[config.mk]
export PLATFORM = asap7
export DESIGN_NAME = popcount_chunked
export DESIGN_NICKNAME = d
export VERILOG_FILES = /design/src/rtl/popcount_pkg.sv /design/src/rtl/popcount_chunk.sv /design/src/rtl/popcount_chunked.sv
export SDC_FILE = /design/constraint.sdc
export NUM_CORES = 1
export LEC_CHECK = 0
export CAP_MARGIN = 20
export CORE_ASPECT_RATIO = 0.9
export CORE_MARGIN = 0.5
export CORE_UTILIZATION = 55
export CORNER = WC
export CTS_CLUSTER_DIAMETER = 50
export DETAILED_ROUTE_END_ITERATION = 8
export DONT_BUFFER_PORTS = 1
export HOLD_SLACK_MARGIN = 12.0
export PLACE_DENSITY = 0.73
export SLEW_MARGIN = 20
export SYNTH_ARGS = -nofsm -noshare
export SYNTH_HDL_FRONTEND = slang
export SYNTH_SLANG_ARGS = --single-unit
[constraint.sdc]
# times in ps, capacitances in fF
create_clock -name clk -period 1315 [get_ports clk]
set_input_delay 131.5 -clock clk [delete_from_list [all_inputs] [get_ports clk]]
set_output_delay 131.5 -clock clk [all_outputs]
set_load 2 [all_outputs]
[src/rtl/popcount_pkg.sv]
// popcount_pkg: shared state encoding, default widths and sizing helpers
// for the chunked popcount engine.
package popcount_pkg;

    localparam int DATA_W_DEF  = 64;
    localparam int CHUNK_W_DEF = 16;
    localparam int COUNT_W_DEF = $clog2(DATA_W_DEF + 1);

    typedef enum logic [1:0] {
        PC_IDLE  = 2'd0,
        PC_COUNT = 2'd1,
        PC_DONE  = 2'd2
    } pc_state_t;

    // Result type for the default operand width.
    typedef logic [COUNT_W_DEF-1:0] pc_count_t;

    // Number of COUNT cycles needed to walk an operand chunk by chunk.
    function automatic int num_chunks(input int data_w, input int chunk_w);
        return data_w / chunk_w;
    endfunction

    localparam int NUM_CHUNKS = num_chunks(DATA_W_DEF, CHUNK_W_DEF);

endpackage

[src/rtl/popcount_chunk.sv]
// popcount_chunk: purely combinational population count of one CHUNK_W-bit slice.
module popcount_chunk
    import popcount_pkg::*;
#(
    parameter int CHUNK_W = CHUNK_W_DEF,
    parameter int CNT_W   = $clog2(CHUNK_W + 1)
)(
    input  logic [CHUNK_W-1:0] i_bits,
    output logic [CNT_W-1:0]   o_count
);

    // Reduction sum of the chunk bits; synthesis balances this into an adder tree.
    always_comb begin
        // NOTE: every combinational output gets a default first, so no path can infer a latch.
        o_count = '0;
        for (int i = 0; i < CHUNK_W; i++) begin
            o_count = o_count + CNT_W'(i_bits[i]);
        end
    end

endmodule

[src/rtl/popcount_chunked.sv]
// popcount_chunked: multi-cycle population count / Hamming distance engine.
// Walks the latched operand CHUNK_W bits per cycle, with valid/ready on both sides.
// Optional macro POPCNT_EARLY_EXIT_EN: finish as soon as the remaining data is zero.
module popcount_chunked
    import popcount_pkg::*;
#(
    parameter int DATA_W  = DATA_W_DEF,
    parameter int CHUNK_W = CHUNK_W_DEF,
    parameter int COUNT_W = $clog2(DATA_W + 1)
)(
    input  logic               clk,
    input  logic               rst,
    input  logic               in_vld,
    output logic               in_rdy,
    input  logic               mode_i,
    input  logic [DATA_W-1:0]  a_i,
    input  logic [DATA_W-1:0]  b_i,
    output logic               out_vld,
    input  logic               out_rdy,
    output logic [COUNT_W-1:0] count_o
);

    localparam int N      = num_chunks(DATA_W, CHUNK_W);
    localparam int IDX_W  = (N > 1) ? $clog2(N) : 1;
    localparam int CCNT_W = $clog2(CHUNK_W + 1);
    localparam logic [IDX_W-1:0] LAST_IDX = IDX_W'(N - 1);

    if (DATA_W % CHUNK_W != 0) begin : g_width_check
        $error("popcount_chunked: DATA_W (%0d) must be a multiple of CHUNK_W (%0d)", DATA_W, CHUNK_W);
    end

    pc_state_t          r_state;
    pc_state_t          w_state_nxt;
    logic [DATA_W-1:0]  r_data;
    logic [COUNT_W-1:0] r_count;
    logic [IDX_W-1:0]   r_idx;
    logic [CCNT_W-1:0]  w_chunk_cnt;
    logic               w_accept;
    logic               w_last;

    popcount_chunk #(
        .CHUNK_W (CHUNK_W),
        .CNT_W   (CCNT_W)
    ) u_chunk (
        .i_bits  (r_data[CHUNK_W-1:0]),
        .o_count (w_chunk_cnt)
    );

    assign w_accept = (r_state == PC_IDLE) && in_vld;

`ifdef POPCNT_EARLY_EXIT_EN
    // Stop once the data left after this cycle's shift holds no set bits.
    assign w_last = (r_idx == LAST_IDX) || ((r_data >> CHUNK_W) == '0);
`else
    assign w_last = (r_idx == LAST_IDX);
`endif

    // State register.
    always_ff @(posedge clk) begin
        // NOTE: sequential state uses non-blocking assignments so every register samples pre-edge values.
        if (rst) begin
            r_state <= PC_IDLE;
        end else begin
            r_state <= w_state_nxt;
        end
    end

    // Next-state and handshake outputs.
    always_comb begin
        w_state_nxt = r_state;
        in_rdy      = 1'b0;
        out_vld     = 1'b0;
        case (r_state)
            PC_IDLE: begin
                in_rdy = 1'b1;
                if (in_vld) begin
                    w_state_nxt = PC_COUNT;
                end
            end
            PC_COUNT: begin
                if (w_last) begin
                    w_state_nxt = PC_DONE;
                end
            end
            PC_DONE: begin
                out_vld = 1'b1;
                if (out_rdy) begin
                    w_state_nxt = PC_IDLE;
                end
            end
            default: w_state_nxt = PC_IDLE;
        endcase
    end

    // Operand latch, chunk shifter and accumulator.
    always_ff @(posedge clk) begin
        if (rst) begin
            r_data  <= '0;
            r_count <= '0;
            r_idx   <= '0;
        end else if (w_accept) begin
            r_data  <= mode_i ? (a_i ^ b_i) : a_i;
            r_count <= '0;
            r_idx   <= '0;
        end else if (r_state == PC_COUNT) begin
            r_count <= r_count + COUNT_W'(w_chunk_cnt);
            r_data  <= r_data >> CHUNK_W;
            r_idx   <= r_idx + IDX_W'(1);
        end
    end

    // The accumulator doubles as the result; it holds until the next accept.
    assign count_o = r_count;

endmodule
==> results.yml, run 1 <==
run_status:
  outcome: "completed"
drt:
  dr.pass1.iters: 4
  vias_per_cell: 7.66
  wl_per_cell_um: 2.23
  drcViolationCount: 0
  drt_iter0_drc: 163
  vias: 4980
  wl_um: 1450
  ant_nets: 0
critical_path:
  startpoint_type: "flop"
  end_kind: "flop"
  cpMaxStageDelayCell: "FAx1"
  max_stage_delay_ps: 107
  reg2reg_to: "count_o[4]"
  ff2ff_path_depth: 20
  path_class: "flop to flop"
  r2r_slack_ps: 157
  cp_cell_sequence: "XNOR2x2 -> FAx1 -> INVx1 -> FAx1 -> INVx1 -> FAx1 -> INVx1 -> FAx1 -> FAx1 -> INVx1 -> FAx1 -> INVx1 -> FAx1 -> INVx1 -> FAx1 -> INVx1 -> FAx1 -> XNOR2x2 -> OAI21x1 -> AND3x1"
  crit_fanout: 4
  crit_required_ps: 1387
  crit_start: "r_data[0]"
  critPathArrivalTime_ps: 1229
  crit_path_frequent_cell: "FAx1"
  r2r_start: "r_data[0]"
  endpoint: "count_o[4]"
synthesis:
  synth-xor-area-share: 0.148
  async_flop_share: 0
  synth-seq-cells: 75
  synthTopCellsByArea: "DFFHQNx1 28%, XNOR2x2 14%, OA21x2 8.8%"
  yosys.area_share.simple: 0.260
  synth_compound_area_frac: 0.206
  synth_flop_cell: "DFFHQNx1"
  synth_top_cell_by_area: "DFFHQNx1"
  synth_seq_area_share: 0.285
  synth_commonest_cells: "75 x DFFHQNx1, 71 x AND2x2, 69 x XNOR2x2"
  synth_nets: 741
  postSynthCellCount: 595
  synth.most_common_cell: "DFFHQNx1"
  synth_comb_area_leader: "simple AND/OR/NAND/NOR gates"
  avgSynthCellArea_sq_um: 0.129
  yosys_warnings: 1
  synth_top_area_frac: 0.285
  synth_area_sq_um: 76.8
  synth_cell_types: 28
  synth_adder_area_share: 0.0362
clocking:
  path_clk_slew_ps: 34
  cts_tree: "built"
  clock_sinks: 75
  cts_max_level: 3
  clock_latency_ps: 94
  postCtsSetupRepairBufs: 0
  holdBufCountCts: 0
  root_buffer: "BUFx4"
  ctsResizeCount: 0
  cts_buffers: 9
  cts.path.max_buffers: 2
floorplanning:
  row_count: 41
  io_pins: 142
  initial_utilization: 0.561
  die_area_sq_um: 164
  die-height_um: 12.2
  die_x_um: 13.5
  core_sq_um: 137
timing:
  tightestPinTransition_ps: 236
  skew_ps: 5.71
  setup_viol: 0
  period_needed_ps: 1158
  fin_crit_sh: 0.880
  fmax_ghz: 0.864
  rsz0062_at_grt: "no"
  finalMaxSlewViolations: 0
  slew-limit-headroom: 0.262
  tns_ps: 0
  hold_violations: 0
pwr:
  pwr_density_cell_nw_per_um2: 2060
  power_frac_comb: 0.406
  leakage_nw: 864
  switching_share: 0.318
  clkPwrFrac: 0.201
  pwr-share-seq: 0.392
  netSwitchingPower_uw: 51.3
  vdd_drop_max_v: 0.000700
  p_int_uw: 109
worst_hold_path:
  worst_hold_path_type: "primary input to flop"
placed_design:
  io_buffers: 0
  place_hpwl_um: 1030
  gp_congestion: 0.530
global_route:
  grt_pass1_wl_um: 2280
  grt_max_degree: 67
  overflow: 0
  grt_pass1_vias: 4812
  grt_use_total: 0.109
finish:
  syn_to_final_growth_pct: 1.71
  drive_gt1_frac: 0.435
  fin_util: 0.571
  nets: 710
  antenna_cells: 0
run:
  drv_cap: 0
stage by stage:
stage	cells	hold slack [ps]	setup WS (ps)	cell area (sq um)	power, mW
floorplan	595	99.3	231	76.8	0.128
global placement	630	102	203	75.8	0.130
detailed placement	630	106	158	75.8	0.130
CTS	645	20.5	154	77.3	0.162
global route	650	16.7	97.3	78.1	0.167
finish	650	33.7	157	78.1	0.161
how the worst min path moves through the flow:
stage | cells after the start | from | endpoint | slack, ps
6_report | 1 | rst | r_data[62] | 34
5_1_grt | 1 | rst | r_state[1] | 17
4_1_cts | 1 | rst | r_state[1] | 20
3_5_place_dp | 2 | r_idx[1] | r_idx[1] | 106
3_3_place_gp | 2 | r_idx[1] | r_idx[1] | 102
2_1_floorplan | 2 | r_idx[1] | r_idx[1] | 99
power by group through the flow:
stage | logic, mW | registers [mW] | clock network [mW]
6_report | 0.0655 | 0.0633 | 0.0325
2_1_floorplan | 0.0635 | 0.0646 | 0
4_1_cts | 0.0654 | 0.0633 | 0.0330
3_5_place_dp | 0.0652 | 0.0653 | 0
3_3_place_gp | 0.0643 | 0.0653 | 0
5_1_grt | 0.0688 | 0.0635 | 0.0347
state kept, by name (all words and copies together) (netlist names):
| signal | flops |
|---|---|
| r_state | 2 |
| r_data | 64 |
| r_idx | 2 |
| count_o | 7 |
layer usage:
metal	vias up	part of all wire	routed length (um)	track usage
M1	1938	-	-	-
M2	2611	0.37	541	0.252
M3	353	0.49	704	0.214
M4	78	0.11	155	0.0421
M5	0	0.032	46	0.0273
M6	0	0	0	0
M7	-	0	0	0
cell usage in the layout (no fill, tap or decap), types with 3 or more instances in the layout:
cell      synthesis  layout
BUFx4             0       9
AND2x2           71      71
BUFx2            53       7
NAND2x1           9       9
OA211x2           5       5
INVx1            24      23
OR3x1            20      20
OA21x2           66      66
XNOR2x2          69      69
DFFHQNx1         75      74
AOI21x1           3       3
NOR2x1           67      67
AO221x1          46      46
BUFx6f            0       4
FAx1             13      13
AND3x1           54      54
BUFx4f            0       4
critical path, delay by kind of cell (launching register included):
kind	cells	cell delay, ps
compound gates	1	18
xor+xnor	2	138
fa+ha+maj	9	607
buf+inv	7	230
flops	1	100
simple gates	1	41
cell type report:
class                           instances  area (sq um)
Timing Repair Buffer                   11          1.22
Inverter                               25          1.12
Clock inverter                          1        0.0729
Fill cell                             678          58.8
Tap cell                               82          2.39
Clock buffer                           14          1.46
Multi-Input combinational cell        442          50.0
Sequential cell                        75          21.9
cell families (layout without fill, tap and decap cells):
group | after synthesis | count (layout)
fa+ha+maj | 14 | 14
simple gates | 227 | 227
buf+inv | 78 | 51
xor+xnor | 71 | 71
compound gates | 130 | 130
flops | 75 | 75
Power figures use the tool's default switching activity.
==> run 2: changes to the inputs <==
Settings changed: SYNTH_HIERARCHICAL set to 1, SYNTH_MINIMUM_KEEP_SIZE set to 0.
==> results.yml, run 2 <==
critical_path:
  path_class: "flop to flop"
  crit_fanout: 4
  r2r_slack_ps: 276
  startpoint_type: "flop"
  critPathArrivalTime_ps: 1130
  end_kind: "flop"
  ff2ff_path_depth: 18
  crit_required_ps: 1405
  r2r_start: "r_data[3]"
  reg2reg_to: "count_o[3]"
finish:
  drive_gt1_frac: 0.411
  multi_input_area_sq_um: 51.4
  final_common_cell: "AND2x2"
  nFillCells: 767
  regArea_sq_um: 21.9
  largest_reg_flops: 64
  nets: 771
  mostFrequentLayoutCells: "75 x AND2x2, 74 x DFFHQNx1, 70 x INVx1"
  syn_to_final_growth_pct: 1.01
  largest-register: "r_data"
  antenna_cells: 0
synthesis:
  async_flop_share: 0
  synth_top_cell_by_area: "DFFHQNx1"
  synth_area_sq_um: 80.9
  avgSynthCellArea_sq_um: 0.123
  synth_cell_types: 40
  synth_commonest_cells: "75 x AND2x2, 75 x DFFHQNx1, 70 x INVx1"
  synth_nets: 801
  synth-seq-cells: 75
  yosys_warnings: 33
  synth_top_area_frac: 0.270
  synth_seq_area_share: 0.270
  postSynthCellCount: 657
  synth_flop_cell: "DFFHQNx1"
  synthTopCellsByArea: "DFFHQNx1 27%, XNOR2x2 14%, AND2x2 8.1%"
drt:
  ant_nets: 0
  m3_length_um: 753
  dr_wl_m4_um: 152
  vias_per_cell: 7.56
  wl_um: 1500
  dr.pass1.iters: 4
  wl_per_cell_um: 2.10
  drt_iter0_drc: 187
  vias: 5396
  drcViolationCount: 0
  drt-m2-wl_um: 533
timing:
  tightestPinTransition_ps: 220
  period_needed_ps: 1039
  skew_ps: 6.72
  fmax_ghz: 0.962
  slew-limit-headroom: 0.314
  finalMaxSlewViolations: 0
  fin_crit_sh: 0.790
  whs_ps: 27.2
  hold_violations: 0
  setup_viol: 0
  rsz0062_at_grt: "no"
  tns_ps: 0
pwr:
  leakage_nw: 926
  pwr_density_cell_nw_per_um2: 2080
  vdd_drop_max_v: 0.000687
  total_power_uw: 170
global_route:
  grt_use_m4: 0.0432
  grt_pass1_wl_um: 2340
  top_usage_layer: "M2"
  grt_max_degree: 65
  grtUsagem3: 0.217
  grt_pass1_vias: 5086
  m2_usage: 0.233
  overflow: 0
  grt_use_total: 0.108
floorplanning:
  die_area_sq_um: 172
  die_x_um: 13.8
  die-height_um: 12.5
  initial_utilization: 0.562
  core_sq_um: 144
  io_pins: 142
  row_count: 42
placed_design:
  io_buffers: 0
  place_hpwl_um: 1080
  gp_congestion: 0.545
clocking:
  root_buffer: "BUFx4"
  clock_latency_ps: 94
  postCtsSetupRepairBufs: 0
  ctsResizeCount: 0
  cts_buffers: 9
  cts_tree: "built"
  holdBufCountCts: 0
  clock_sinks: 75
  cts.path.max_buffers: 2
  cts_max_level: 3
  path_clk_slew_ps: 34
run:
  drv_cap: 0
worst_hold_path:
  holdPathStages: 1
  worst_hold_path_type: "primary input to flop"
  hold_end: "r_state[1]"
  worstHoldStart: "rst"
run_status:
  outcome: "completed"
-- run 2: cells by family (layout without fill, tap and decap cells) --
| family | after synthesis | count (layout) | share of synthesized area |
|---|---|---|---|
| buffers and inverters | 123 | 96 | 0.0937 |
| AND/OR/NAND/NOR | 241 | 241 | 0.267 |
| XOR/XNOR | 72 | 72 | 0.143 |
| flip-flops | 75 | 75 | 0.270 |
| adder cells (fa/ha/maj) | 14 | 14 | 0.0326 |
| AO/OA/AOI/OAI | 132 | 132 | 0.194 |
-- run 2: critical path: stages, from the launching register on --
cell and delay, ps:
DFFHQNx1 85, INVx1 19, INVx1 20, FAx1 97, INVx1 30, FAx1 34, INVx1 29, FAx1 119
XOR2x2 78, FAx1 96, INVx3 27, FAx1 51, XNOR2x2 72, XNOR2x1 31, INVx1 27, OA211x2 60
OR5x1 73, OA211x2 57, AO31x2 31
-- run 2: how the worst max path moves through the flow --
stage                   start         end  slack (ps)
finish              r_data[3]  count_o[3]         276
global route        r_data[3]  count_o[4]         228
CTS                 r_data[3]  count_o[4]         279
detailed placement  r_data[3]  count_o[4]         282
global placement    r_data[3]  count_o[3]         320
floorplan           r_data[3]  count_o[3]         340
-- run 2: area by class of cell --
type / count / area share
Multi-Input combinational cell: 459 / 0.629
Sequential cell: 75 / 0.268
Inverter: 74 / 0.0419
Tap cell: 84 / 0.0300
Clock buffer: 11 / 0.0152
Timing Repair Buffer: 8 / 0.0121
Clock inverter: 3 / 0.00339
-- run 2: stage by stage --
step,area (sq um),worst slack [ps],util,std cells
2_1_floorplan,80.9,340,-,657
3_3_place_gp,79.5,320,0.552,696
3_5_place_dp,79.8,282,0.555,698
4_1_cts,81.3,279,0.565,712
5_1_grt,81.7,228,0.568,714
6_report,81.7,276,0.568,714
-- run 2: per-layer routing --
| metal | part of all wire | vias up |
|---|---|---|
| M1 | - | 2072 |
| M2 | 0.36 | 2855 |
| M3 | 0.50 | 370 |
| M4 | 0.10 | 99 |
| M5 | 0.039 | 0 |
| M6 | 0 | 0 |
| M7 | 0 | - |
-- run 2: report_power, final --
part	total, mW	internal, mW	switching [mW]
combinational	0.0735	0.0376	0.0352
sequential	0.0632	0.0599	0.00306
clock	0.0330	0.0142	0.0187
==> run 3: changes to the inputs <==
Settings changed: PLACE_DENSITY 0.73 to 0.76.
Clock period 1315 ps to 920 ps, I/O delays scaled along.
==> results.yml, run 3 (synthesized netlist as in run 2, its figures left out) <==
critical_path:
  crit_fanout: 3
  cp_top_family: "adder cells"
  crit_required_ps: 995
  end_kind: "flop"
  max_stage_delay_ps: 91
  path_class: "flop to flop"
  cp_cell_sequence: "INVx1 -> INVx2 -> FAx1 -> INVx1 -> FAx1 -> INVx1 -> FAx1 -> INVx1 -> FAx1 -> INVx1 -> FAx1 -> FAx1 -> INVx1 -> FAx1 -> INVx1 -> MAJx2 -> AO21x1 -> XNOR2x2 -> AO31x2"
  critPathBufInv: 8
  critPathArrivalTime_ps: 1067
  startpoint_type: "flop"
  cpMaxStageDelayCell: "FAx1"
timing:
  slew-limit-headroom: 0.348
  rsz0062_at_grt: "yes"
  tightestPinTransition_ps: 209
  setup_slack_ps: -72.8
  finalMaxSlewViolations: 0
  fin_crit_sh: 1.08
  tns_ps: -294
  hold_violations: 0
  setup_viol: 5
  skew_ps: 6.72
  whs_ps: 29.5
  fmax_ghz: 1.01
  period_needed_ps: 993
worst_hold_path:
  worst_hold_path_type: "primary input to flop"
floorplanning:
  die_area_sq_um: 172
  die-height_um: 12.5
  core_sq_um: 144
  die_x_um: 13.8
  row_count: 42
  initial_utilization: 0.562
  io_pins: 142
placed_design:
  dp_worst_setup_slack_ps: -92.8
  placed_cells: 710
  gp_congestion: 0.556
  io_buffers: 0
  place_hpwl_um: 1110
finish:
  antenna_cells: 0
  final_common_cell: "AND2x2"
  nets: 793
  largest_reg_flops: 64
  largest-register: "r_data"
  final_cells: 738
  mostFrequentLayoutCells: "75 x AND2x2, 74 x DFFHQNx1, 69 x XNOR2x2"
  syn_to_final_growth_pct: 4.09
  drive_gt1_frac: 0.439
clocking:
  cts_tree: "built"
  clock_latency_ps: 95
  cts_max_level: 3
  root_buffer: "BUFx4"
  cts_buffers: 9
  cts.path.max_buffers: 2
  clock_sinks: 75
  path_clk_slew_ps: 37
drt:
  wl_um: 1530
  vias_per_cell: 7.34
  drcViolationCount: 0
  drt_iter0_drc: 178
  vias: 5414
  dr_wl_m4_um: 146
  drt-m2-wl_um: 559
  ant_nets: 0
  wl_per_cell_um: 2.07
  dr.pass1.iters: 4
  m3_length_um: 754
global_route:
  grt_max_degree: 65
  overflow: 0
  grt_pass1_vias: 5327
  grt_use_total: 0.111
  grt_pass1_wl_um: 2420
run_status:
  violations: "negative setup slack"
  outcome: "complete, but fails checks"
pwr:
  leakage_nw: 983
  vdd_drop_max_v: 0.00121
  pwr_density_cell_nw_per_um2: 3280
run:
  drv_cap: 0
==> run 3: cell types whose count changed in the layout (fill, tap and decap cells not counted) <==
cell / before / now
INVx6: 0 / 1
INVx1: 70 / 66
INVx5: 2 / 1
BUFx2: 4 / 23
BUFx24: 0 / 2
INVx2: 1 / 5
BUFx3: 0 / 5
INVx3: 2 / 1
BUFx10: 3 / 2
==> run 3: per-stage QoR <==
step	power (mW)	instance area (sq um)	util
floorplan	0.193	80.9	-
global placement	0.202	80.5	0.559
detailed placement	0.204	80.5	0.559
CTS	0.275	83.5	0.581
global route	0.285	84.2	0.585
finish	0.276	84.2	0.585
==> run 3: layout make-up <==
type,count,area (sq um)
clock buffers,14,2.19
fillers,758,59.7
clock inverters,2,0.219
inverters,74,3.48
well taps,84,2.45
repair buffers,30,2.54
multi-input cells,459,51.4
flip-flops and latches,75,21.9
==> run 3: path summary, 6_finish.rpt <==
kind	startpoint	end	slack, ps	cells after the start
hold reg to reg	r_idx[1]	r_idx[1]	105	2
setup / recovery	r_data[9]	count_o[4]	-73	19
setup reg to reg	r_data[9]	count_o[4]	-73	19
hold / removal	rst	count_o[4]	30	3
==> run 3: per-layer routing <==
layer  part of all wire  track usage  vias to the layer above
M1                    -            -                     2118
M2                 0.37        0.240                     2849
M3                 0.49        0.226                      352
M4                0.095       0.0398                       95
M5                0.046       0.0340                        0
M6                    0            0                        0
M7                    0            0                        -
==> run 3: power breakdown <==
group	switching, mW	internal [mW]	total, mW	leakage, nW
combinational	0.0552	0.0638	0.120	732
clock	0.0282	0.0379	0.0662	45.6
sequential	0.00437	0.0856	0.0901	205
total	0.0878	0.187	0.276	983
==> run 3: timing repair <==
action | 4_1_cts | 5_1_grt
setup buffers | 5 | 5
endpoints found under the setup margin | 6 | 6
hold buffers | 2 | 0
endpoints found under the hold margin | 33 | 0
pin swaps | 13 | 22
cloned | 0 | 0
==> run 3: worst min-delay path: cells and delay by family <==
| kind | cells | cell delay (ps) |
|---|---|---|
| AO/OA/AOI/OAI | 2 | 37 |
| AND/OR/NAND/NOR | 1 | 20 |
